This design was run with a modified .lib file in place of the original IHP SG13G2 PDK's. Gate delays, capacitances and power were changed (see the excerpt below), so these are not the results of the original IHP SG13G2. The PDK's .lef, .gds and wire RC files are unchanged.

==> src/rtl/ahb_resp_gen_if.sv <==
// AHB-Lite slave-side bus signals seen by ahb_resp_gen.
// slave modport faces the response generator; master modport faces the bus/testbench.
interface ahb_resp_gen_if;
  logic       HSEL;
  logic [1:0] HTRANS;
  logic       HREADY;
  logic       HREADYOUT;
  logic       HRESP;

  modport slave  (input HSEL, HTRANS, HREADY, output HREADYOUT, HRESP);
  modport master (output HSEL, HTRANS, HREADY, input HREADYOUT, HRESP);
endinterface

==> src/rtl/ahb_resp_gen.sv <==
// AHB-Lite slave response generator: wait states, two-cycle ERROR, saturating error counter.
// Optional backend timeout is enabled by defining AHB_RESP_TIMEOUT_EN.
module ahb_resp_gen #(
  parameter int MIN_WAIT = 2,
  parameter int TIMEOUT  = 16,
  parameter int CNT_W    = 8
) (
  input  logic             HCLK,
  input  logic             HRESETn,
  ahb_resp_gen_if.slave    bus,
  input  logic             be_done,
  input  logic             be_err,
  input  logic             err_clr,
  output logic             xfer_start,
  output logic             timeout,
  output logic [CNT_W-1:0] err_cnt
);

  if (MIN_WAIT < 0 || MIN_WAIT > 255) begin : g_chk_min_wait
    $error("ahb_resp_gen: MIN_WAIT must be in 0..255");
  end
  if (TIMEOUT < 2) begin : g_chk_timeout
    $error("ahb_resp_gen: TIMEOUT must be >= 2");
  end

  typedef enum logic [2:0] {
    ST_IDLE,
    ST_WAIT,
    ST_DONE,
    ST_ERR1,
    ST_ERR2
  } state_e;

  localparam logic [7:0] WCNT_INIT = 8'(MIN_WAIT);

  state_e           state_q, state_d;
  logic [7:0]       wcnt_q, wcnt_d;
  logic             done_q, done_d;
  logic             err_q, err_d;
  logic             xfer_start_q, xfer_start_d;
  logic [CNT_W-1:0] err_cnt_q, err_cnt_d;
  logic             accept;
  logic             complete;
  logic             is_err;
  logic             err_inc;

`ifdef AHB_RESP_TIMEOUT_EN
  localparam int               TCNT_W    = $clog2(TIMEOUT);
  localparam logic [TCNT_W-1:0] TCNT_LAST = TCNT_W'(TIMEOUT - 1);

  logic [TCNT_W-1:0] tcnt_q, tcnt_d;
  logic              timeout_q, timeout_d;
`endif

  assign accept   = bus.HSEL & bus.HTRANS[1] & bus.HREADY;
  // An early completion is held in done_q/err_q until the wait count expires.
  assign complete = (wcnt_q == 8'd0) & (done_q | be_done);
  assign is_err   = err_q | (be_done & be_err);

  // NOTE: every signal assigned in this block gets a default first, so no path
  // leaves one unassigned and no latch is inferred.
  always_comb begin
    state_d      = state_q;
    wcnt_d       = wcnt_q;
    done_d       = done_q;
    err_d        = err_q;
    xfer_start_d = 1'b0;
    err_inc      = 1'b0;
`ifdef AHB_RESP_TIMEOUT_EN
    tcnt_d       = tcnt_q;
    timeout_d    = 1'b0;
`endif

    unique case (state_q)
      ST_IDLE, ST_DONE, ST_ERR2: begin
        if (accept) begin
          state_d      = ST_WAIT;
          wcnt_d       = WCNT_INIT;
          done_d       = 1'b0;
          err_d        = 1'b0;
          xfer_start_d = 1'b1;
`ifdef AHB_RESP_TIMEOUT_EN
          tcnt_d       = '0;
`endif
        end else begin
          state_d = ST_IDLE;
        end
      end

      ST_WAIT: begin
        if (wcnt_q != 8'd0) wcnt_d = wcnt_q - 8'd1;
        if (be_done) begin
          done_d = 1'b1;
          err_d  = err_q | be_err;
        end
        if (complete) begin
          state_d = is_err ? ST_ERR1 : ST_DONE;
          err_inc = is_err;
        end
`ifdef AHB_RESP_TIMEOUT_EN
        // Completion takes priority over a timeout falling in the same cycle.
        else if (tcnt_q == TCNT_LAST) begin
          state_d   = ST_ERR1;
          err_inc   = 1'b1;
          timeout_d = 1'b1;
        end else begin
          tcnt_d = tcnt_q + 1'b1;
        end
`endif
      end

      ST_ERR1: state_d = ST_ERR2;

      default: state_d = ST_IDLE;
    endcase
  end

  always_comb begin
    err_cnt_d = err_cnt_q;
    if (err_inc) begin
      if (err_clr)          err_cnt_d = CNT_W'(1);
      else if (~&err_cnt_q) err_cnt_d = err_cnt_q + 1'b1;
    end else if (err_clr) begin
      err_cnt_d = '0;
    end
  end

  // NOTE: sequential state uses non-blocking assignments so every register
  // samples the pre-edge values, independent of statement order.
  always_ff @(posedge HCLK or negedge HRESETn) begin
    if (!HRESETn) begin
      state_q      <= ST_IDLE;
      wcnt_q       <= '0;
      done_q       <= 1'b0;
      err_q        <= 1'b0;
      xfer_start_q <= 1'b0;
      err_cnt_q    <= '0;
    end else begin
      state_q      <= state_d;
      wcnt_q       <= wcnt_d;
      done_q       <= done_d;
      err_q        <= err_d;
      xfer_start_q <= xfer_start_d;
      err_cnt_q    <= err_cnt_d;
    end
  end

`ifdef AHB_RESP_TIMEOUT_EN
  always_ff @(posedge HCLK or negedge HRESETn) begin
    if (!HRESETn) begin
      tcnt_q    <= '0;
      timeout_q <= 1'b0;
    end else begin
      tcnt_q    <= tcnt_d;
      timeout_q <= timeout_d;
    end
  end

  assign timeout = timeout_q;
`else
  assign timeout = 1'b0;
`endif

  assign bus.HREADYOUT = ~((state_q == ST_WAIT) | (state_q == ST_ERR1));
  assign bus.HRESP     = (state_q == ST_ERR1) | (state_q == ST_ERR2);
  assign xfer_start    = xfer_start_q;
  assign err_cnt       = err_cnt_q;

endmodule

==> src/flat_wrapper.sv <==
// flat-port wrapper written by rule: the top's interface ports become plain ports
module ahb_resp_gen_flat 
#(
  parameter int MIN_WAIT = 2,
  parameter int TIMEOUT  = 16,
  parameter int CNT_W    = 8
)
  (HCLK, HRESETn, be_done, be_err, err_clr, xfer_start, timeout, err_cnt, bus_HSEL, bus_HTRANS, bus_HREADY, bus_HREADYOUT, bus_HRESP);
  ahb_resp_gen_if bus_i ();
  input  logic HCLK;
  input  logic HRESETn;
  input  logic be_done;
  input  logic be_err;
  input  logic err_clr;
  output logic xfer_start;
  output logic timeout;
  output logic [CNT_W-1:0] err_cnt;
  input wire logic [$bits(bus_i.HSEL)-1:0] bus_HSEL;
  input wire logic [$bits(bus_i.HTRANS)-1:0] bus_HTRANS;
  input wire logic [$bits(bus_i.HREADY)-1:0] bus_HREADY;
  output wire logic [$bits(bus_i.HREADYOUT)-1:0] bus_HREADYOUT;
  output wire logic [$bits(bus_i.HRESP)-1:0] bus_HRESP;
  assign bus_i.HSEL = bus_HSEL;
  assign bus_i.HTRANS = bus_HTRANS;
  assign bus_i.HREADY = bus_HREADY;
  assign bus_HREADYOUT = bus_i.HREADYOUT;
  assign bus_HRESP = bus_i.HRESP;
  ahb_resp_gen #(.MIN_WAIT(MIN_WAIT), .TIMEOUT(TIMEOUT), .CNT_W(CNT_W)) u_core (.HCLK(HCLK), .HRESETn(HRESETn), .bus(bus_i), .be_done(be_done), .be_err(be_err), .err_clr(err_clr), .xfer_start(xfer_start), .timeout(timeout), .err_cnt(err_cnt));
endmodule
==> config.mk <==
export PLATFORM = ihp-sg13g2
export DESIGN_NAME = ahb_resp_gen_flat
export DESIGN_NICKNAME = d
export VERILOG_FILES = /design/src/rtl/ahb_resp_gen_if.sv /design/src/rtl/ahb_resp_gen.sv /design/src/flat_wrapper.sv
export SDC_FILE = /design/constraint.sdc
export NUM_CORES = 1
export LEC_CHECK = 0
export ABC_AREA = 1
export CORE_ASPECT_RATIO = 1.1
export CORE_UTILIZATION = 25
export DETAILED_ROUTE_END_ITERATION = 6
export DONT_BUFFER_PORTS = 1
export GPL_TIMING_DRIVEN = 0
export LIB_FILES = /design/modified/sg13g2_stdcell_typ_1p20V_25C.lib
export SKIP_LAST_GASP = 1
export SLEW_MARGIN = 20
export SYNTH_ARGS = -nofsm -noshare
export SYNTH_HDL_FRONTEND = slang
export SYNTH_SLANG_ARGS = --single-unit
==> constraint.sdc <==
create_clock -name HCLK -period 1 [get_ports HCLK]
set_input_delay 0.1 -clock HCLK [delete_from_list [all_inputs] [get_ports HCLK]]
set_output_delay 0.1 -clock HCLK [all_outputs]
set_load 0.01 [all_outputs]
==> ihp-sg13g2_excerpts/config.mk <==
# Some lines of ihp-sg13g2/config.mk
# The design's config.mk overrides what is set with ?=.
export DONT_USE_CELLS += \
sg13g2_lgcp_1 \
sg13g2_sighold \
sg13g2_slgcp_1 \
sg13g2_dfrbp_2
export MIN_ROUTING_LAYER    ?= Metal2
export MAX_ROUTING_LAYER    ?= Metal5
==> ihp-sg13g2_excerpts/tech.lef <==
# Some lines of ihp-sg13g2/lef/sg13g2_tech.lef
LAYER Metal2
  TYPE ROUTING ;
  DIRECTION VERTICAL ;
  PITCH 0.48 ;
  WIDTH 0.20 ;
END Metal2
LAYER Metal3
  TYPE ROUTING ;
  DIRECTION HORIZONTAL ;
  PITCH 0.42 ;
  WIDTH 0.20 ;
END Metal3
LAYER Metal4
  TYPE ROUTING ;
  DIRECTION VERTICAL ;
  PITCH 0.48 ;
  WIDTH 0.20 ;
END Metal4
LAYER Metal5
  TYPE ROUTING ;
  DIRECTION HORIZONTAL ;
  PITCH 0.42 ;
  WIDTH 0.20 ;
END Metal5
# Some lines of ihp-sg13g2/lef/sg13g2_stdcell.lef
SITE CoreSite
  CLASS CORE ;
  SIZE 0.48 BY 3.78 ;
END CoreSite
==> ihp-sg13g2_excerpts/setRC.tcl <==
# Some lines of ihp-sg13g2/setRC.tcl
# Resistance in kohm and capacitance in pF, per um of wire. Final timing uses extracted values instead.
set_layer_rc -layer Metal2 -resistance 2.53519E-03 -capacitance 1.69121E-04
set_layer_rc -layer Metal3 -resistance 1.54329E-03 -capacitance 1.82832E-04
set_layer_rc -layer Metal4 -resistance 6.31424E-04 -capacitance 1.66454E-04
set_layer_rc -layer Metal5 -resistance 6.84051E-04 -capacitance 8.57431E-05
set_wire_rc -signal -resistance 2.07259E-03 -capacitance 1.73072E-04
set_wire_rc -clock -resistance 2.48603E-03 -capacitance 1.44812E-04
==> ihp-sg13g2_excerpts/modified/cells.lib <==
/* modified .lib (not the original values) */
/* An excerpt, not the whole library; the values are the modified ones that the flow read. It holds,
   for a selection of cell families, the type with the most instances after synthesis of the first
   run. Some cells of the worst setup path after synthesis of the first run are included. Some of
   that path's arcs have their delay table, with only the index points near the path's slews and
   loads. The other tables are samples, cut to their first index points. Other cells, attributes and
   tables are omitted. */
/* /design/modified/sg13g2_stdcell_typ_1p20V_25C.lib (modified) */
library (sg13g2_stdcell_typ_1p20V_25C) {
  delay_model : table_lookup;
  capacitive_load_unit (1,pf);
  leakage_power_unit : "1pW";
  time_unit : "1ns";
  voltage_unit : "1V";
  input_threshold_pct_fall : 50;
  input_threshold_pct_rise : 50;
  nom_voltage : 1.2;
  output_threshold_pct_fall : 50;
  output_threshold_pct_rise : 50;
  slew_lower_threshold_pct_fall : 20;
  slew_lower_threshold_pct_rise : 20;
  slew_upper_threshold_pct_fall : 80;
  slew_upper_threshold_pct_rise : 80;
  power_lut_template (POWER_7x7ds1) {
    variable_1 : input_transition_time;
    variable_2 : total_output_net_capacitance;
  }
  lu_table_template (TIMING_DELAY_7x7ds1) {
    variable_1 : input_net_transition;
    variable_2 : total_output_net_capacitance;
  }
  power_lut_template (passive_POWER_7x1ds1) {
    variable_1 : input_transition_time;
  }
  cell (sg13g2_a21o_1) {
    area : 12.7008;
    cell_leakage_power : 221.614;
    pin (X) {
      direction : "output";
      function : "((A1*A2)+B1)";
      timing () {
        related_pin : "A1";
        timing_sense : positive_unate;
        timing_type : combinational;
        cell_rise (TIMING_DELAY_7x7ds1) {
          index_1 ("0.0186, 0.0966");
          index_2 ("0.001, 0.0234, 0.039");
          values ( \
            "0.079961, 0.149945, 0.193518", \
            "0.115477, 0.185584, 0.229136" \
          );
        }
      }
    }
    pin (A1) {
      direction : "input";
      capacitance : 0.00190231;
      rise_capacitance : 0.00189699;
      fall_capacitance : 0.00190763;
    }
    pin (A2) {
      direction : "input";
      capacitance : 0.00196514;
      rise_capacitance : 0.00199597;
      fall_capacitance : 0.0019343;
    }
    pin (B1) {
      direction : "input";
      capacitance : 0.00184214;
      rise_capacitance : 0.00188717;
      fall_capacitance : 0.00179712;
    }
  }
  cell (sg13g2_and3_1) {
    area : 12.7008;
    cell_leakage_power : 272.791;
    pin (X) {
      direction : "output";
      function : "(A*B*C)";
      timing () {
        related_pin : "A";
        timing_sense : positive_unate;
        timing_type : combinational;
        cell_rise (TIMING_DELAY_7x7ds1) {
          index_1 ("0.0186, 0.0966, 0.174");
          index_2 ("0.001, 0.0234");
          values ( \
            "0.0611323, 0.112545", \
            "0.082756, 0.134516", \
            "0.0984973, 0.151301" \
          );
        }
      }
    }
    pin (A) {
      direction : "input";
      capacitance : 0.00240893;
      rise_capacitance : 0.00240217;
      fall_capacitance : 0.00241569;
    }
    pin (B) {
      direction : "input";
      capacitance : 0.00238869;
      rise_capacitance : 0.0024287;
      fall_capacitance : 0.00234868;
    }
    pin (C) {
      direction : "input";
      capacitance : 0.00239636;
      rise_capacitance : 0.00244778;
      fall_capacitance : 0.00234493;
    }
  }
  cell (sg13g2_buf_4) {
    area : 14.5152;
    cell_leakage_power : 364.342;
    pin (X) {
      direction : "output";
      function : "A";
      timing () {
        related_pin : "A";
        timing_sense : positive_unate;
        timing_type : combinational;
        cell_fall (TIMING_DELAY_7x7ds1) {
          index_1 ("0.0186, 0.0966");
          index_2 ("0.001, 0.0936, 0.156");
          values ( \
            "0.0499557, 0.101317, 0.129647", \
            "0.0798761, 0.132044, 0.1605" \
          );
        }
      }
    }
    pin (A) {
      direction : "input";
      capacitance : 0.00262853;
      rise_capacitance : 0.00274003;
      fall_capacitance : 0.00251703;
    }
  }
  cell (sg13g2_dfrbpq_1) {
    area : 48.9888;
    cell_leakage_power : 801.51;
    pin (Q) {
      direction : "output";
      function : "IQ";
      timing () {
        related_pin : "CLK";
        timing_sense : non_unate;
        timing_type : rising_edge;
        cell_rise (TIMING_DELAY_7x7ds1) {
          index_1 ("0.0186, 0.0966");
          index_2 ("0.001, 0.0234");
          values ( \
            "0.090661, 0.128502", \
            "0.112452, 0.150627" \
          );
        }
      }
    }
    pin (CLK) {
      direction : "input";
      capacitance : 0.00199417;
      rise_capacitance : 0.00213793;
      fall_capacitance : 0.00182645;
      internal_power () {
        rise_power (passive_POWER_7x1ds1) {
          index_1 ("0.0186, 0.0966, 0.174");
          values ( \
            "0.0132562, 0.0127926, 0.0128243" \
          );
        }
      }
    }
    pin (D) {
      direction : "input";
      capacitance : 0.00102213;
      rise_capacitance : 0.00101486;
      fall_capacitance : 0.0010294;
    }
    pin (RESET_B) {
      direction : "input";
      capacitance : 0.0036624;
      rise_capacitance : 0.00366954;
      fall_capacitance : 0.00365643;
    }
    ff (IQ,IQN) {
      clear : "RESET_B'";
      clocked_on : "CLK";
      next_state : "D";
    }
  }
  cell (sg13g2_inv_1) {
    area : 5.4432;
    cell_leakage_power : 98.915;
    pin (Y) {
      direction : "output";
      function : "!(A)";
      timing () {
        related_pin : "A";
        timing_sense : negative_unate;
        timing_type : combinational;
        cell_rise (TIMING_DELAY_7x7ds1) {
          index_1 ("0.0186, 0.0966");
          index_2 ("0.001, 0.0234");
          values ( \
            "0.0191252, 0.0789541", \
            "0.0370451, 0.118462" \
          );
        }
      }
      internal_power () {
        related_pin : "A";
        rise_power (POWER_7x7ds1) {
          index_1 ("0.0186, 0.0966");
          index_2 ("0.001, 0.0234");
          values ( \
            "0.00145764, 0.00187443", \
            "0.0014572, 0.00164242" \
          );
        }
      }
    }
    pin (A) {
      direction : "input";
      capacitance : 0.00220794;
      rise_capacitance : 0.00224778;
      fall_capacitance : 0.0021681;
    }
  }
  cell (sg13g2_nand3_1) {
    area : 9.072;
    cell_leakage_power : 158.676;
    pin (Y) {
      direction : "output";
      function : "!(A*B*C)";
      timing () {
        related_pin : "A";
        timing_sense : negative_unate;
        timing_type : combinational;
        cell_fall (TIMING_DELAY_7x7ds1) {
          index_1 ("0.0186, 0.0966");
          index_2 ("0.001, 0.0234");
          values ( \
            "0.0452475, 0.18565", \
            "0.0715032, 0.223593" \
          );
        }
      }
    }
    pin (A) {
      direction : "input";
      capacitance : 0.00210223;
      rise_capacitance : 0.00212849;
      fall_capacitance : 0.00207597;
    }
    pin (B) {
      direction : "input";
      capacitance : 0.00219693;
      rise_capacitance : 0.00227388;
      fall_capacitance : 0.00211997;
    }
    pin (C) {
      direction : "input";
      capacitance : 0.00217479;
      rise_capacitance : 0.00226318;
      fall_capacitance : 0.00208641;
    }
  }
  cell (sg13g2_nor2_1) {
    area : 7.2576;
    cell_leakage_power : 94.5328;
    pin (Y) {
      direction : "output";
      function : "!(A+B)";
    }
    pin (A) {
      direction : "input";
      capacitance : 0.00243254;
      rise_capacitance : 0.00240974;
      fall_capacitance : 0.00245534;
    }
    pin (B) {
      direction : "input";
      capacitance : 0.00233525;
      rise_capacitance : 0.00239422;
      fall_capacitance : 0.00227627;
    }
  }
  cell (sg13g2_nor3_1) {
    area : 9.072;
    pin (Y) {
      direction : "output";
      function : "!(A+B+C)";
      timing () {
        related_pin : "C";
        timing_sense : negative_unate;
        timing_type : combinational;
        cell_rise (TIMING_DELAY_7x7ds1) {
          index_1 ("0.0186, 0.0966, 0.174, 0.3294");
          index_2 ("0.001, 0.0234, 0.039");
          values ( \
            "0.0544203, 0.253344, 0.388592", \
            "0.0791287, 0.282467, 0.418245", \
            "0.0954337, 0.312491, 0.447959", \
            "0.118236, 0.371706, 0.511542" \
          );
        }
      }
    }
    pin (A) {
      direction : "input";
      capacitance : 0.00240878;
      rise_capacitance : 0.0023761;
      fall_capacitance : 0.00244146;
    }
    pin (B) {
      direction : "input";
      capacitance : 0.00241781;
      rise_capacitance : 0.00241012;
      fall_capacitance : 0.0024255;
    }
    pin (C) {
      direction : "input";
      capacitance : 0.00231901;
      rise_capacitance : 0.00238094;
      fall_capacitance : 0.00225707;
    }
  }
  cell (sg13g2_o21ai_1) {
    area : 9.072;
    cell_leakage_power : 201.358;
    pin (Y) {
      direction : "output";
      function : "!((A1+A2)*B1)";
      timing () {
        related_pin : "A1";
        timing_sense : negative_unate;
        timing_type : combinational;
        cell_fall (TIMING_DELAY_7x7ds1) {
          index_1 ("0.0186, 0.0966");
          index_2 ("0.001, 0.0234, 0.039");
          values ( \
            "0.0342936, 0.104624, 0.152511", \
            "0.054177, 0.130651, 0.178884" \
          );
        }
      }
      internal_power () {
        related_pin : "B1";
        rise_power (POWER_7x7ds1) {
          index_1 ("0.0186, 0.0966");
          index_2 ("0.001, 0.0234, 0.039");
          values ( \
            "0.00165709, 0.00215961, 0.00215215", \
            "0.00150703, 0.00192866, 0.00196679" \
          );
        }
      }
    }
    pin (A1) {
      direction : "input";
      capacitance : 0.00232637;
      rise_capacitance : 0.00239028;
      fall_capacitance : 0.00226245;
    }
    pin (A2) {
      direction : "input";
      capacitance : 0.00230501;
      rise_capacitance : 0.002434;
      fall_capacitance : 0.00217603;
    }
    pin (B1) {
      direction : "input";
      capacitance : 0.00221464;
      rise_capacitance : 0.00227674;
      fall_capacitance : 0.00215255;
    }
  }
  cell (sg13g2_tielo) {
    area : 7.2576;
    cell_leakage_power : 87.929;
    pin (L_LO) {
      direction : "output";
      function : "0";
    }
  }
  cell (sg13g2_xnor2_1) {
    area : 14.5152;
    cell_leakage_power : 344.738;
    pin (Y) {
      direction : "output";
      function : "!(A^B)";
      timing () {
        related_pin : "A";
        timing_sense : non_unate;
        timing_type : combinational;
        cell_rise (TIMING_DELAY_7x7ds1) {
          index_1 ("0.0186, 0.0966");
          index_2 ("0.001, 0.0234, 0.039");
          values ( \
            "0.0326377, 0.111849, 0.165808", \
            "0.0491627, 0.13115, 0.185327" \
          );
        }
      }
    }
    pin (A) {
      direction : "input";
      capacitance : 0.00505961;
      rise_capacitance : 0.00508948;
      fall_capacitance : 0.00502974;
    }
    pin (B) {
      direction : "input";
      capacitance : 0.00457948;
      rise_capacitance : 0.00459865;
      fall_capacitance : 0.00456031;
    }
  }
}
The following results are with the modified .lib, not the original.
# The excerpt's cells in the synthesized netlist of the first run
[synth_cells_by_type]
columns = ["cell_type", "n", "area_um2"]
rows = [
  ["inv_1", 24, 130.6],
  ["o21ai_1", 23, 208.7],
  ["dfrbpq_1", 22, 1077.8],
  ["nand3_1", 12, 108.9],
  ["nor2_1", 7, 50.8],
  ["xnor2_1", 6, 87.1],
  ["nor3_1", 4, 36.3],
  ["a21o_1", 3, 38.1],
  ["buf_4", 1, 14.5],
  ["and3_1", 1, 12.7],
  ["tielo", 1, 7.3],
  ["other types (12)", 30, 279.4],
  ["total", 134, 2052.1],
]

# Worst setup path after synthesis of the first run, arc by arc
# No wires, ideal clock.
[synth_path_start]
kind = "register -> register"
launch_clk_at_ns = 0.0000
[synth_path_arcs]
columns = ["cell_type", "pins", "edges", "input_slew_ns", "fanout", "load_cap_pF", "cell_delay_ns"]
rows = [
  ["dfrbpq_1", "CLK->Q", "rise->rise", 0.0000, 4, 0.0169, 0.1123],
  ["nand3_1", "B->Y", "rise->fall", 0.0454, 2, 0.0089, 0.1145],
  ["nor2_2", "B->Y", "fall->rise", 0.1030, 3, 0.0088, 0.0807],
  ["nand3_1", "A->Y", "rise->fall", 0.0674, 4, 0.0109, 0.1268],
  ["nor3_1", "C->Y", "fall->rise", 0.1213, 1, 0.0024, 0.0972],
  ["o21ai_1", "A1->Y", "rise->fall", 0.0852, 1, 0.0025, 0.0564],
  ["buf_4", "A->X", "fall->fall", 0.0311, 7, 0.0152, 0.0627],
  ["o21ai_1", "A2->Y", "fall->rise", 0.0217, 1, 0.0010, 0.0442],
]
[synth_capture]
arrival_ns = 0.6948
t_required_ns = 0.9299
path_slack_ns = 0.2351

The following results are with the modified .lib, not the original.
==> results by stage, run 1 <==
Run status:
- The run finished with clean final reports.

Placement:
- Summing all placed instances gives a cell area of roughly 0.002 mm².
- During placement, the flow inserted port buffers numbering 0.
- Routability-driven placement finished with a final weighted congestion of 0.447.
- Before CTS, the worst setup slack after placement is 0.0726 ns.
- Once placement completed, the tool counted placed cells totaling 134.
- Detailed placement finished with a half-perimeter wire length of 2420 µm.

CTS:
- TritonCTS built the clock tree.
- The maximum root-to-sink buffer count is 2.
- Buffers inserted during clock tree synthesis total 5.
- The clock reaches the later pin of the worst-skew pair after between 0.1 and 0.15 ns.
- After clock tree synthesis, the clock-pin slew on the worst setup and hold paths is 0.03 ns.
- The H-tree was split into 2 levels.
- The post-cts repair resize count is 0.
- The CTS root buffer is sg13g2_buf_4.
- CTS saw 22 sinks.

STA:
- The max-slew violation total from the final report is 0.
- The final-report hold violation count is 0.
- The final critical-path setup slack is 0.109 ns.
- The number of max-fanout violations in the final report is 0.
- The clock skew after layout is 0.00411 ns.
- The fraction of the cycle the final worst path needs is around nine tenths.
- The worst slew slack as a fraction of its limit is 92.2%.
- Setup repair after global routing left no endpoint under its margin.
- The peak clock frequency supported by timing is 1.12 GHz.
- Setup violations remaining at the end of the flow were counted as 0.
- The minimum clock period is 0.891 ns.
- The total negative setup slack is 0 ns.
- The actual slew at the worst max-slew pin is about 0.19 ns.

Worst setup path:
- The worst setup path startpoint is u_core.err_cnt[1].
- The critical path class is flop to flop.
- The biggest fanout along the worst timing path is 7.
- Across all register-to-register paths, the minimum setup slack is 0.11 ns.
- At the worst endpoint, the arrival time is 0.96 ns.
- STA puts the critical path data required time at 1.07 ns.
- The logic depth of the worst register-to-register path is 7.
- The capturing point of the worst reg2reg path is u_core.err_cnt[5].
- The worst setup path is launched from a flop.
- The source of the worst register-to-register timing path is u_core.err_cnt[1].
- The worst setup path is captured at a flop.

Routing:
- The per-cell via count in the routed design is about 5.9.
- The number of design-rule violations left by the first detailed-router iteration is 45.
- The total wirelength of the detailed-routed design is 3270 µm.
- The first detailed-routing pass took 4 iterations.
- Once detail routing completed, the nets flagged for antenna violations numbered 0.
- Dividing the detail-routed wire length by the instance count gives approximately 22 µm.
- The number of design rule violations left after detail routing is 0.
- Summing over every cut layer, the via total after detailed routing is 855.

Finish:
- The number of antenna diodes in the final layout is 0.
- The most common cell after layout, fill and taps aside is sg13g2_inv_1.
- The finished layout holds 146 standard cells, fillers aside.
- After routing the design area is 0.00218 mm².
- The fraction of final layout cells sized beyond drive strength 1 is 11.6%.
- Compared with the post-synthesis result, the final layout area differs by 6.45%.
- The net count of the finished layout is around 160.
- In the layout the commonest cells are 26 x sg13g2_inv_1, 23 x sg13g2_o21ai_1, 22 x sg13g2_dfrbpq_1.

Synth:
- After synthesis the cells add up to 0.00205 mm².
- The cell accounting for the most synthesized area is sg13g2_dfrbpq_1.
- The average instance in the mapped netlist occupies approximately 15 µm².
- The number of register bits inferred by synthesis is 22.
- The number of different library cells in the post-synthesis netlist is 23.
- The area share of the leading cell type in the synthesized netlist is a little over half.
- The sequential fraction of the synthesis area is 52.5%.
- The count of mapped cells out of synthesis is between 100 and 150.
- The number of warnings issued by yosys is 1.
- The prevailing post-synth register cell is sg13g2_dfrbpq_1.
- The net count of the mapped netlist is 143.
- By area the synthesized netlist is led by sg13g2_dfrbpq_1 53%, sg13g2_o21ai_1 10%, sg13g2_inv_1 6.4%, sg13g2_nand3_1 5.3%, sg13g2_xnor2_1 4.2%.

Global routing:
- The number of antenna violations at the first check in global routing is 0.
- The global-route wire length before repair is around 5200 µm.
- The pin count of the biggest net entering global routing is 23.
- The total congestion overflow is 0.
- In the global route stage, overall resource usage came out at 3.02%.
- The number of global-route vias before repair is 864.

Die:
- The initial core utilization is about a quarter.
- The area of the placeable core is ~0.008 mm².
- The floorplan step defined a die boundary enclosing 0.0158 mm².
- Measured along the y axis, the die boundary spans 130 µm.
- The floorplan step set the die width to 121 µm.
- The number of top-level pins is 21.
- Tap insertion was completed with 0 tapcells.
- The number of rows in the core area is 24.

Pwr:
- In this run the power spent charging and discharging nets is approximately 0.00044 W.
- The worst-case IR drop observed on VDD is 0.00622 V.
- Per report_power, the sequential group accounts for 71.6% of the total.
- In this run, the combinational gates consume 15.2% of the power.
- The reported leakage power is ~540 nW.
- The internal cell power is 0.00204 W.
- In this run switching power makes up 17.7% of total power.
- The clock power share is between 10% and 20%.
- In this run the power density over the cells is 1140 mW/mm².

Job:
- The number of maximum-capacitance violations is 0.

Min path:
- The type of the worst min-delay path is input port to asynchronous set/reset pin.
[synth_stat cells (2+ instances only)]
master / instances
sg13g2_nor2b_1: 3
sg13g2_a21o_1: 3
sg13g2_inv_1: 24
sg13g2_nand3_1: 12
sg13g2_nand2_1: 11
sg13g2_nor3_2: 2
sg13g2_nand2_2: 2
sg13g2_o21ai_1: 23
sg13g2_nor3_1: 4
sg13g2_xnor2_1: 6
sg13g2_nor2_2: 3
sg13g2_a21oi_1: 3
sg13g2_nor2_1: 7
sg13g2_dfrbpq_1: 22
[stage by stage]
| step | util, % | hold WS [ns] | total power (W) |
|---|---|---|---|
| 4_1_cts | 27.6 | 0.0172 | 0.00249 |
| 2_1_floorplan | - | 0.137 | 0.00207 |
| 5_1_grt | 28.0 | 0.0134 | 0.00262 |
| 6_report | 28.0 | 0.0145 | 0.00248 |
| 3_3_place_gp | 26.3 | 0.141 | 0.00215 |
| 3_5_place_dp | 26.3 | 0.141 | 0.00216 |
[critical path: stages (launching register included)]
cell	delay, ns
sg13g2_dfrbpq_1	0.13
sg13g2_nand3_1	0.15
sg13g2_nor2_2	0.10
sg13g2_nand3_1	0.13
sg13g2_nor3_1	0.11
sg13g2_o21ai_1	0.07
sg13g2_buf_4	0.07
sg13g2_o21ai_1	0.06
[per-layer routing]
| metal | global-route usage, % | wire [µm] |
|---|---|---|
| Metal2 | 7.45 | 1790 |
| Metal3 | 4.84 | 1450 |
| Metal4 | 0 | 24 |
| Metal5 | 0 | 0 |
[what timing repair did]
item | 4_1_cts | 5_1_grt
hold buffers | 1 | 0
endpoints found under the setup margin | 0 | 7
setup buffers | 0 | 4
endpoints found under the hold margin | 1 | 0
[logic make-up after synthesis]
group,synth area share (%)
and+or+nand+nor,21.2
xor gates and xnor gates,4.24
buffers and inverters,8.31
AOI/OAI and AO/OA,13.4
DFF,52.5
other,0.354
[power by group through the flow]
stage	Sequential (W)	Combinational, W	Clock (W)
floorplan	0.00177	0.000300	0
global placement	0.00179	0.000363	0
detailed placement	0.00179	0.000369	0
CTS	0.00178	0.000375	0.000338
global route	0.00179	0.000446	0.000381
finish	0.00178	0.000377	0.000327
[how the worst max path moves through the flow]
stage / endpoint / slack [ns] / depth (start not counted)
after floorplan: u_core.err_cnt[4] / 0.24 / 7
after global placement: u_core.err_cnt[5] / 0.11 / 7
after detailed placement: u_core.err_cnt[3] / 0.07 / 7
after CTS: u_core.err_cnt[6] / 0.06 / 7
after global routing: u_core.wcnt_q[3] / 0.003 / 8
final: u_core.err_cnt[5] / 0.11 / 7
[flip-flops by register name (all words and copies together), names as in the netlist]
signal,cells
u_core.state_q,3
u_core.err_cnt,8
u_core.done_q,1
u_core.wcnt_q,8
u_core.xfer_start,1
u_core.err_q,1
[cell type report]
| type | instances | area (µm²) |
|---|---|---|
| plain buffers | 2 | 21.8 |
| clock buffers | 5 | 72.6 |
| clock inverters | 2 | 10.9 |
| fillers | 548 | 5610 |
| inverters | 26 | 149 |
| multi-input cells | 83 | 797 |
| flip-flops and latches | 22 | 1080 |
| tie cells | 1 | 7.26 |
| repair buffers | 5 | 49.0 |
No activity file was read; power rests on OpenSTA's default activity.
==> run 2, diff against run 1 <==
ABC_AREA = default   (was 1)
SKIP_LAST_GASP = default   (was 1)
The following results are with the modified .lib, not the original.
==> run 2 against run 1 <==
  * Core utilization is 0.46 points higher
  * Clock-buffer cell count stayed put
  * Sequential power hardly changed
  * Die area is 2.6% higher
  * Setup slack worse by 0.072 ns
  * Fmax is 7.4% lower
  * Hold slack better by 0.00074 ns
  * Critical path type unchanged
  * Critical endpoint is now u_core.wcnt_q[5]
  * Largest cell class unchanged
==> results by stage, run 2 <==
Synth:
- The synthesized area is 0.00213 mm² (+3.6%).
- The sequential fraction of the synthesis area came to 50.7% (-1.8 points).
- The number of register bits inferred by synthesis came to 22 (unchanged).
- By area the synthesized netlist is led by sg13g2_dfrbpq_1 51%, sg13g2_mux2_1 8.5%, sg13g2_nor2_1 5.8%, sg13g2_inv_1 3.8%, sg13g2_nor4_1 3.6%.
- The synthesized area divided by synthesized cell count is 16.4 µm² (+6.8%).
- The area share of the leading cell type in the synthesized netlist is 50.7% (-1.8 points).
- The number of warnings issued by yosys is 1 (unchanged).
- The biggest area contributor in the post-synthesis netlist is sg13g2_dfrbpq_1.
- The commonest cells after synthesis are 22 x sg13g2_dfrbpq_1, 17 x sg13g2_nor2_1, 15 x sg13g2_inv_1.
- The number of different library cells in the post-synthesis netlist came to 23 (unchanged).
- The net count of the mapped netlist is 139 (-2.8%).
- For this run, the leading register cell type out of synthesis is sg13g2_dfrbpq_1.
- The count of mapped cells out of synthesis is 130 (-3.0%).
- The most instantiated library cell after synthesis is sg13g2_dfrbpq_1.

Finish:
- The fraction of final layout cells sized beyond drive strength 1 is 11.8% (+0.16 points).
- In the layout the commonest cells are 21 x sg13g2_dfrbpq_1, 16 x sg13g2_inv_1, 16 x sg13g2_nor2_1.
- The fill cell instance count of the final layout is 570 (+4.0%).
- The number of antenna repair diodes is 0 (unchanged).
- The most common cell after layout, fill and taps aside is sg13g2_dfrbpq_1.
- The net count of the finished layout is 153 (-1.3%).
- The non-filler instance count after layout is 144 (-1.4%).
- The signed area change from the synthesized netlist to the final layout is 10.6%.

Die:
- The area of the placeable core is 0.00826 mm² (+5.9%).
- The inserted tap cell count is 0 (unchanged).
- The initial core utilization is 25.8% (-0.57 points).
- The area of the die came to 0.0162 mm² (+2.6%).
- The vertical die dimension came to 132 µm (+1.3%).
- The number of rows in the core area was 25 (+4.2%).
- The floorplan die width is 123 µm (+1.3%).
- The number of top-level pins is 21 (unchanged).

Worst setup path:
- The worst setup path startpoint is u_core.wcnt_q[3].
- The source of the worst register-to-register timing path is u_core.wcnt_q[3].
- The signal arrival time at the worst endpoint is 1.04 ns (+0.08 ns).
- The biggest fanout along the worst timing path came to 4 (-3).
- STA classifies the critical path startpoint as a flop.
- The logic depth of the worst register-to-register path is 7 (unchanged).
- The required arrival time at the worst endpoint is 1.08 ns (about the same).
- The type of destination of the critical path is a flop.
- The capturing point of the worst reg2reg path is u_core.wcnt_q[5].
- The most critical setup path has its endpoint at u_core.wcnt_q[5].
- The reg-to-reg setup timing slack was 0.04 ns (-0.07 ns).
- The critical path class is flop to flop.

Placement:
- The post-place setup slack is -0.0445 ns (-0.117 ns).
- The half-perimeter wire length of the detailed placement result was 2630 µm (+8.5%).
- The cell total after placement came to 133 (-0.75%).
- The total of buffers placed on input and output ports is 0 (unchanged).
- The final weighted congestion in routability-driven placement is 0.485 (+8.5%).

CTS:
- The clock tree from TritonCTS is built.
- The CTS root buffer is sg13g2_buf_4.
- The number of buffers inserted during clock tree synthesis is 5 (unchanged).
- The H-tree level count is 2 (unchanged).
- The clock sink count came to 22 (unchanged).
- The clock latency on the worst-skew pair was 0.14 ns (about the same).
- The clock slew at the register clock pins of the worst setup and hold paths is 0.03 ns (about the same).
- The maximum root-to-sink buffer count is 2 (unchanged).
- The number of buffers added to fix hold violations after cts is 0 (-1).

STA:
- The peak clock frequency supported by timing came to 1.04 GHz (-7.4%).
- The total negative setup slack is 0 ns (unchanged).
- The final critical-path setup slack came to 0.0376 ns (-0.0716 ns).
- The fraction of the cycle the final worst path needs is 96.2% (+7.2 points).
- The final-report hold violation count is 0 (unchanged).
- The minimum clock period is 0.962 ns (+0.0716 ns).
- The worst slew slack as a fraction of its limit is 90.3% (-1.9 points).
- The final number of setup-violating endpoints was 0 (unchanged).
- The actual slew at the worst max-slew pin is 0.243 ns (+0.0482 ns).
- The max-slew violation total from the final report is 0 (unchanged).
- The number of max-fanout violations in the final report is 0 (unchanged).
- The clock skew after layout is 0.00392 ns (-0.000184 ns).

Run status:
- The run finished with clean final reports.

Routing:
- The number of design rule violations left after detail routing was 0 (unchanged).
- The number of design-rule violations left by the first detailed-router iteration is 32 (-29%).
- The detail-routed net length per standard cell is 25.3 µm (+13%).
- The total wirelength of the detailed-routed design is 3640 µm (+12%).
- The length of the first detailed-routing pass in iterations is 4 (unchanged).
- The total via count after detailed routing is 915 (+7.0%).
- The per-cell via count in the routed design is 6.35 (+8.5%).
- The number of nets still failing antenna checks after routing is 0 (unchanged).

Job:
- The number of maximum-capacitance violations was 0 (unchanged).

Global routing:
- The pin count of the biggest net entering global routing was 23 (unchanged).
- The number of antenna violations at the first check in global routing was 0 (unchanged).
- The total congestion overflow was 0 (unchanged).
- The global-route wire length before repair is 5970 µm (+15%).
- The combined global-route utilization of all metal layers is 3.28% (+0.26 points).
- The number of global-route vias before repair is 950 (+10%).

Pwr:
- The reported leakage power is 566 nW (+5.5%).
- The areal power density over the cells was 1030 mW/mm² (-9.6%).
- The total chip power was 0.00241 W (-2.7%).
- The worst vdd rail ir drop is 0.00303 V (-51%).

Min path:
- In this run the worst hold path is classified as input port to asynchronous set/reset pin.
[run 2: cell families after synthesis]
family	count (synthesis)	share of synthesized area (%)
AOI/OAI and AO/OA	11	5.29
buffers and inverters	20	6.23
DFF	22	50.7
muxes	10	8.53
other	1	0.341
and+or+nand+nor	66	28.9
[run 2: cell type report]
type	instances	area (µm²)	share of cell area (%)
Buffer	5	68.9	2.93
Sequential cell	22	1080	45.9
Inverter	15	83.5	3.55
Clock buffer	5	72.6	3.09
Clock inverter	2	10.9	0.463
Timing Repair Buffer	7	68.9	2.93
Multi-Input combinational cell	87	960	40.8
Tie cell	1	7.26	0.309
[run 2: worst min-delay path by stage]
stage               slack [ns]  depth (start not counted)    start                to
floorplan                 0.16                          0  HRESETn     u_core.done_q
CTS                       0.02                          0  HRESETn  u_core.wcnt_q[4]
detailed placement        0.17                          0  HRESETn  u_core.wcnt_q[4]
finish                    0.02                          0  HRESETn  u_core.wcnt_q[4]
global route              0.01                          0  HRESETn  u_core.wcnt_q[4]
global placement          0.17                          0  HRESETn  u_core.wcnt_q[0]
[run 2: power breakdown]
| part | internal (W) | total [W] | switching, W |
|---|---|---|---|
| registers | 0.00169 | 0.00176 | 0.0000699 |
| clock network | 0.000168 | 0.000332 | 0.000164 |
| logic | 0.000184 | 0.000325 | 0.000141 |
[run 2: layer usage]
metal / GRT usage (%) / up-vias / wire length (µm)
Metal2: 8.71 / 417 / 2070
Metal1: - / 496 / -
Metal3: 4.94 / 2 / 1550
Metal5: 0 / - / 0
Metal4: 0 / 0 / 23
[run 2: stage by stage]
stage | hold WS [ns] | cell area (µm²) | util, %
final | 0.0153 | 2350 | 28.5
after detailed placement | 0.167 | 2150 | 26.0
after global placement | 0.167 | 2130 | 25.8
after CTS | 0.0165 | 2280 | 27.6
after global routing | 0.0125 | 2350 | 28.5
after floorplan | 0.156 | 2130 | -
[run 2: repair_timing]
item                       in CTS  in global routing
gates cloned                    0                  0
setup endpoints to repair       6                 11
resized for setup               6                  8
setup buffers                   0                  4
pin swaps                       2                  6
[run 2: worst max-delay path, stage by stage (launching register included)]
cell and delay [ns]:
sg13g2_dfrbpq_1 0.10, sg13g2_or4_1 0.19, sg13g2_buf_8 0.07, sg13g2_buf_1 0.05, sg13g2_buf_1 0.05, sg13g2_nor3_1 0.21
sg13g2_or4_1 0.13, sg13g2_mux2_1 0.10
==> run 3, diff against run 2 <==
CAP_MARGIN = 20   (was default)
CORE_UTILIZATION = 45   (was 25)
clock period = 1.1 ns   (was 1 ns; I/O delays follow)
The following results are with the modified .lib, not the original.
==> run 3 against run 2 <==
  * Critical path depth stayed put
  * Setup slack worse by 0.0091 ns
  * Fmax is 10% lower
  * Cell count is 2.8% lower
  * Critical path type unchanged
  * Critical endpoint is now u_core.err_cnt[4]
  * Largest cell class unchanged
==> results by stage, run 3 (same netlist as run 2, synthesis figures left out) <==
Worst setup path:
- The type of destination of the critical path is a flop.
- The signal arrival time at the worst endpoint is 1.15 ns (+0.11 ns).
- Walking the worst path, the cells encountered are or4_1, buf_4, or4_1, buf_4, buf_1, nor4_1, mux2_1.
- The capturing point of the worst reg2reg path is u_core.err_cnt[4].
- In this run the critical register-to-register path is launched from u_core.wcnt_q[0].
- Broken down by cell family, the worst path's largest delay share belongs to simple AND/OR/NAND/NOR gates.
- The critical path starts at u_core.wcnt_q[0].
- The number of buffers and inverters on the critical path is 3 (unchanged).
- The startpoint class of the critical path is a flop.
- The cell depth of the worst setup path came to 7 (unchanged).
- The required arrival time at the worst endpoint came to 1.18 ns (+0.10 ns).
- The reg-to-reg setup timing slack is 0.03 ns (about the same).
- The biggest fanout along the worst timing path is 8 (+4).
- For this design, the slowest cell found on the critical path is sg13g2_nor4_1.
- The logic depth of the worst register-to-register path is 7 (unchanged).
- The highest cell delay on the worst timing path is 0.20 ns (about the same).
- The critical path class is flop to flop.

Die:
- The initial core utilization is 47.9% (+22 points).
- The floorplan die width came to 101 µm (-18%).
- The vertical die dimension was 107 µm (-19%).
- The area of the die is 0.0108 mm² (-34%).
- The area of the placeable core is 0.00444 mm² (-46%).
- The number of rows in the core area came to 18 (-28%).
- The inserted tap cell count is 0 (unchanged).
- The number of top-level pins is 21 (unchanged).

Routing:
- The number of nets still failing antenna checks after routing was 0 (unchanged).
- The per-cell via count in the routed design is 6.31 (-0.63%).
- The total via count after detailed routing came to 884 (-3.4%).
- The length of the first detailed-routing pass in iterations is 4 (unchanged).
- The total wirelength of the detailed-routed design was 3330 µm (-8.7%).
- The detail-routed net length per standard cell was 23.8 µm (-6.1%).
- The number of design rule violations left after detail routing is 0 (unchanged).
- The number of design-rule violations left by the first detailed-router iteration is 75 (+130%).

STA:
- The minimum clock period is 1.07 ns (+0.109 ns).
- The peak clock frequency supported by timing came to 0.933 GHz (-10%).
- The clock skew after layout is 0.00421 ns (+0.000285 ns).
- The tightest hold margin was 0.0241 ns (+0.00883 ns).
- The number of max-fanout violations in the final report is 0 (unchanged).
- The final number of setup-violating endpoints is 0 (unchanged).
- The fraction of the cycle the final worst path needs was 97.4% (+1.2 points).
- The actual slew at the worst max-slew pin is 0.281 ns (+0.0382 ns).
- The total negative setup slack is 0 ns (unchanged).
- The final-report hold violation count was 0 (unchanged).
- Setup repair after global routing left no endpoint under its margin.
- The max-slew violation total from the final report is 0 (unchanged).
- The final critical-path setup slack is 0.0285 ns (-0.00914 ns).
- The worst slew slack as a fraction of its limit is 88.8% (-1.5 points).

Finish:
- The most common cell after layout, fill and taps aside is sg13g2_dfrbpq_1.
- The fraction of final layout cells sized beyond drive strength 1 is 5.71% (-6.1 points).
- The design area was 0.00222 mm² (-5.8%).
- The fill cell instance count of the final layout is 258 (-55%).
- The top cell types in the final layout, fill and taps aside, are 22 x sg13g2_dfrbpq_1, 17 x sg13g2_inv_1, 17 x sg13g2_nor2_1.
- The non-filler instance count after layout came to 140 (-2.8%).
- From synthesis to final layout, the design area changed by 4.18%.
- The number of antenna repair diodes is 0 (unchanged).
- The net count of the finished layout was 149 (-2.6%).

CTS:
- The clock latency on the worst-skew pair is 0.14 ns (about the same).
- The CTS root buffer is sg13g2_buf_2.
- The number of buffers inserted during clock tree synthesis came to 5 (unchanged).
- The H-tree level count is 2 (unchanged).
- The clock sink count was 22 (unchanged).
- The total setup buffers inserted after CTS is 0 (unchanged).
- The maximum root-to-sink buffer count is 2 (unchanged).
- The clock slew at the register clock pins of the worst setup and hold paths is 0.04 ns (about the same).
- The number of buffers added to fix hold violations after cts is 0 (unchanged).
- TritonCTS built the clock tree.

Placement:
- The post-place setup slack was 0.0101 ns (+0.0546 ns).
- The cell total after placement is 133 (unchanged).
- The instance area after placement was 0.00215 mm² (unchanged).
- The final weighted congestion in routability-driven placement is 0.487 (+0.49%).
- The half-perimeter wire length of the detailed placement result was 2510 µm (-4.5%).
- The total of buffers placed on input and output ports came to 0 (unchanged).

Global routing:
- The total congestion overflow is 0 (unchanged).
- The combined global-route utilization of all metal layers was 4.66% (+1.4 points).
- The number of global-route vias before repair was 877 (-7.7%).
- The pin count of the biggest net entering global routing came to 23 (unchanged).
- The number of antenna violations at the first check in global routing is 0 (unchanged).
- The global-route wire length before repair is 5340 µm (-10%).

Pwr:
- The relative contribution of sequential cells to total power is 76.6% (+3.8 points).
- The areal power density over the cells came to 939 mW/mm² (-8.5%).
- The net load switching power is 0.000318 W (-15%).
- The reported leakage power is 222 nW (-61%).
- The switching part of the total power came to 15.3% (-0.21 points).
- The internal cell power is 0.00176 W (-14%).
- The combinational share of power is 13.1% (-0.3 points).
- The clock power share came to 10.3% (-3.4 points).
- The worst vdd rail ir drop is 0.00458 V (+51%).

Run status:
- The run finished with clean final reports.

Min path:
- The tightest min-delay check is of the input port to asynchronous set/reset pin type.

Job:
- The number of maximum-capacitance violations came to 0 (unchanged).
==> run 3: through the flow <==
| stage | total power (W) | util (%) |
|---|---|---|
| finish | 0.00208 | 49.9 |
| detailed placement | 0.00188 | 48.4 |
| CTS | 0.00209 | 49.6 |
| global placement | 0.00186 | 47.9 |
| floorplan | 0.00181 | - |
| global route | 0.00216 | 49.9 |
==> run 3: power by group through the flow <==
stage               Combinational, W  Sequential (W)  Clock (W)
floorplan                   0.000228         0.00158          0
global placement            0.000255         0.00160          0
detailed placement          0.000266         0.00161          0
CTS                         0.000269         0.00159   0.000224
global route                0.000304         0.00160   0.000256
finish                      0.000272         0.00159   0.000215
==> run 3: worst max-delay path by stage <==
stage / endpoint / slack (ns)
after floorplan: u_core.err_cnt[4] / 0.21
after global routing: u_core.err_cnt[4] / 0.0004
after global placement: u_core.wcnt_q[1] / 0.13
after CTS: u_core.err_cnt[3] / 0.003
after detailed placement: u_core.err_cnt[3] / 0.01
final: u_core.err_cnt[4] / 0.03
==> run 3: metal layers <==
layer,global-route usage [%],vias up,part of all wire [%],wire [µm]
Metal3,6.61,19,39,1310
Metal2,12.8,387,58,1940
Metal5,0,-,0,0
Metal1,-,478,-,-
Metal4,0,0,2.2,73
==> run 3: cell type report <==
cell class | count | area [µm²] | area share (%)
inverter | 15 | 81.6 | 3.69
clock buffer | 5 | 45.4 | 2.05
tie | 1 | 7.26 | 0.328
sequential | 22 | 1080 | 48.6
timing repair buffer | 3 | 21.8 | 0.983
multi-input combinational | 87 | 920 | 41.5
clock inverter | 2 | 10.9 | 0.491
buffer | 5 | 50.8 | 2.29
==> run 3: what timing repair did <==
action | 4_1_cts | 5_1_grt
resized for setup | 0 | 1
setup endpoints to repair | 0 | 1
endpoints found under the hold margin | 0 | 0
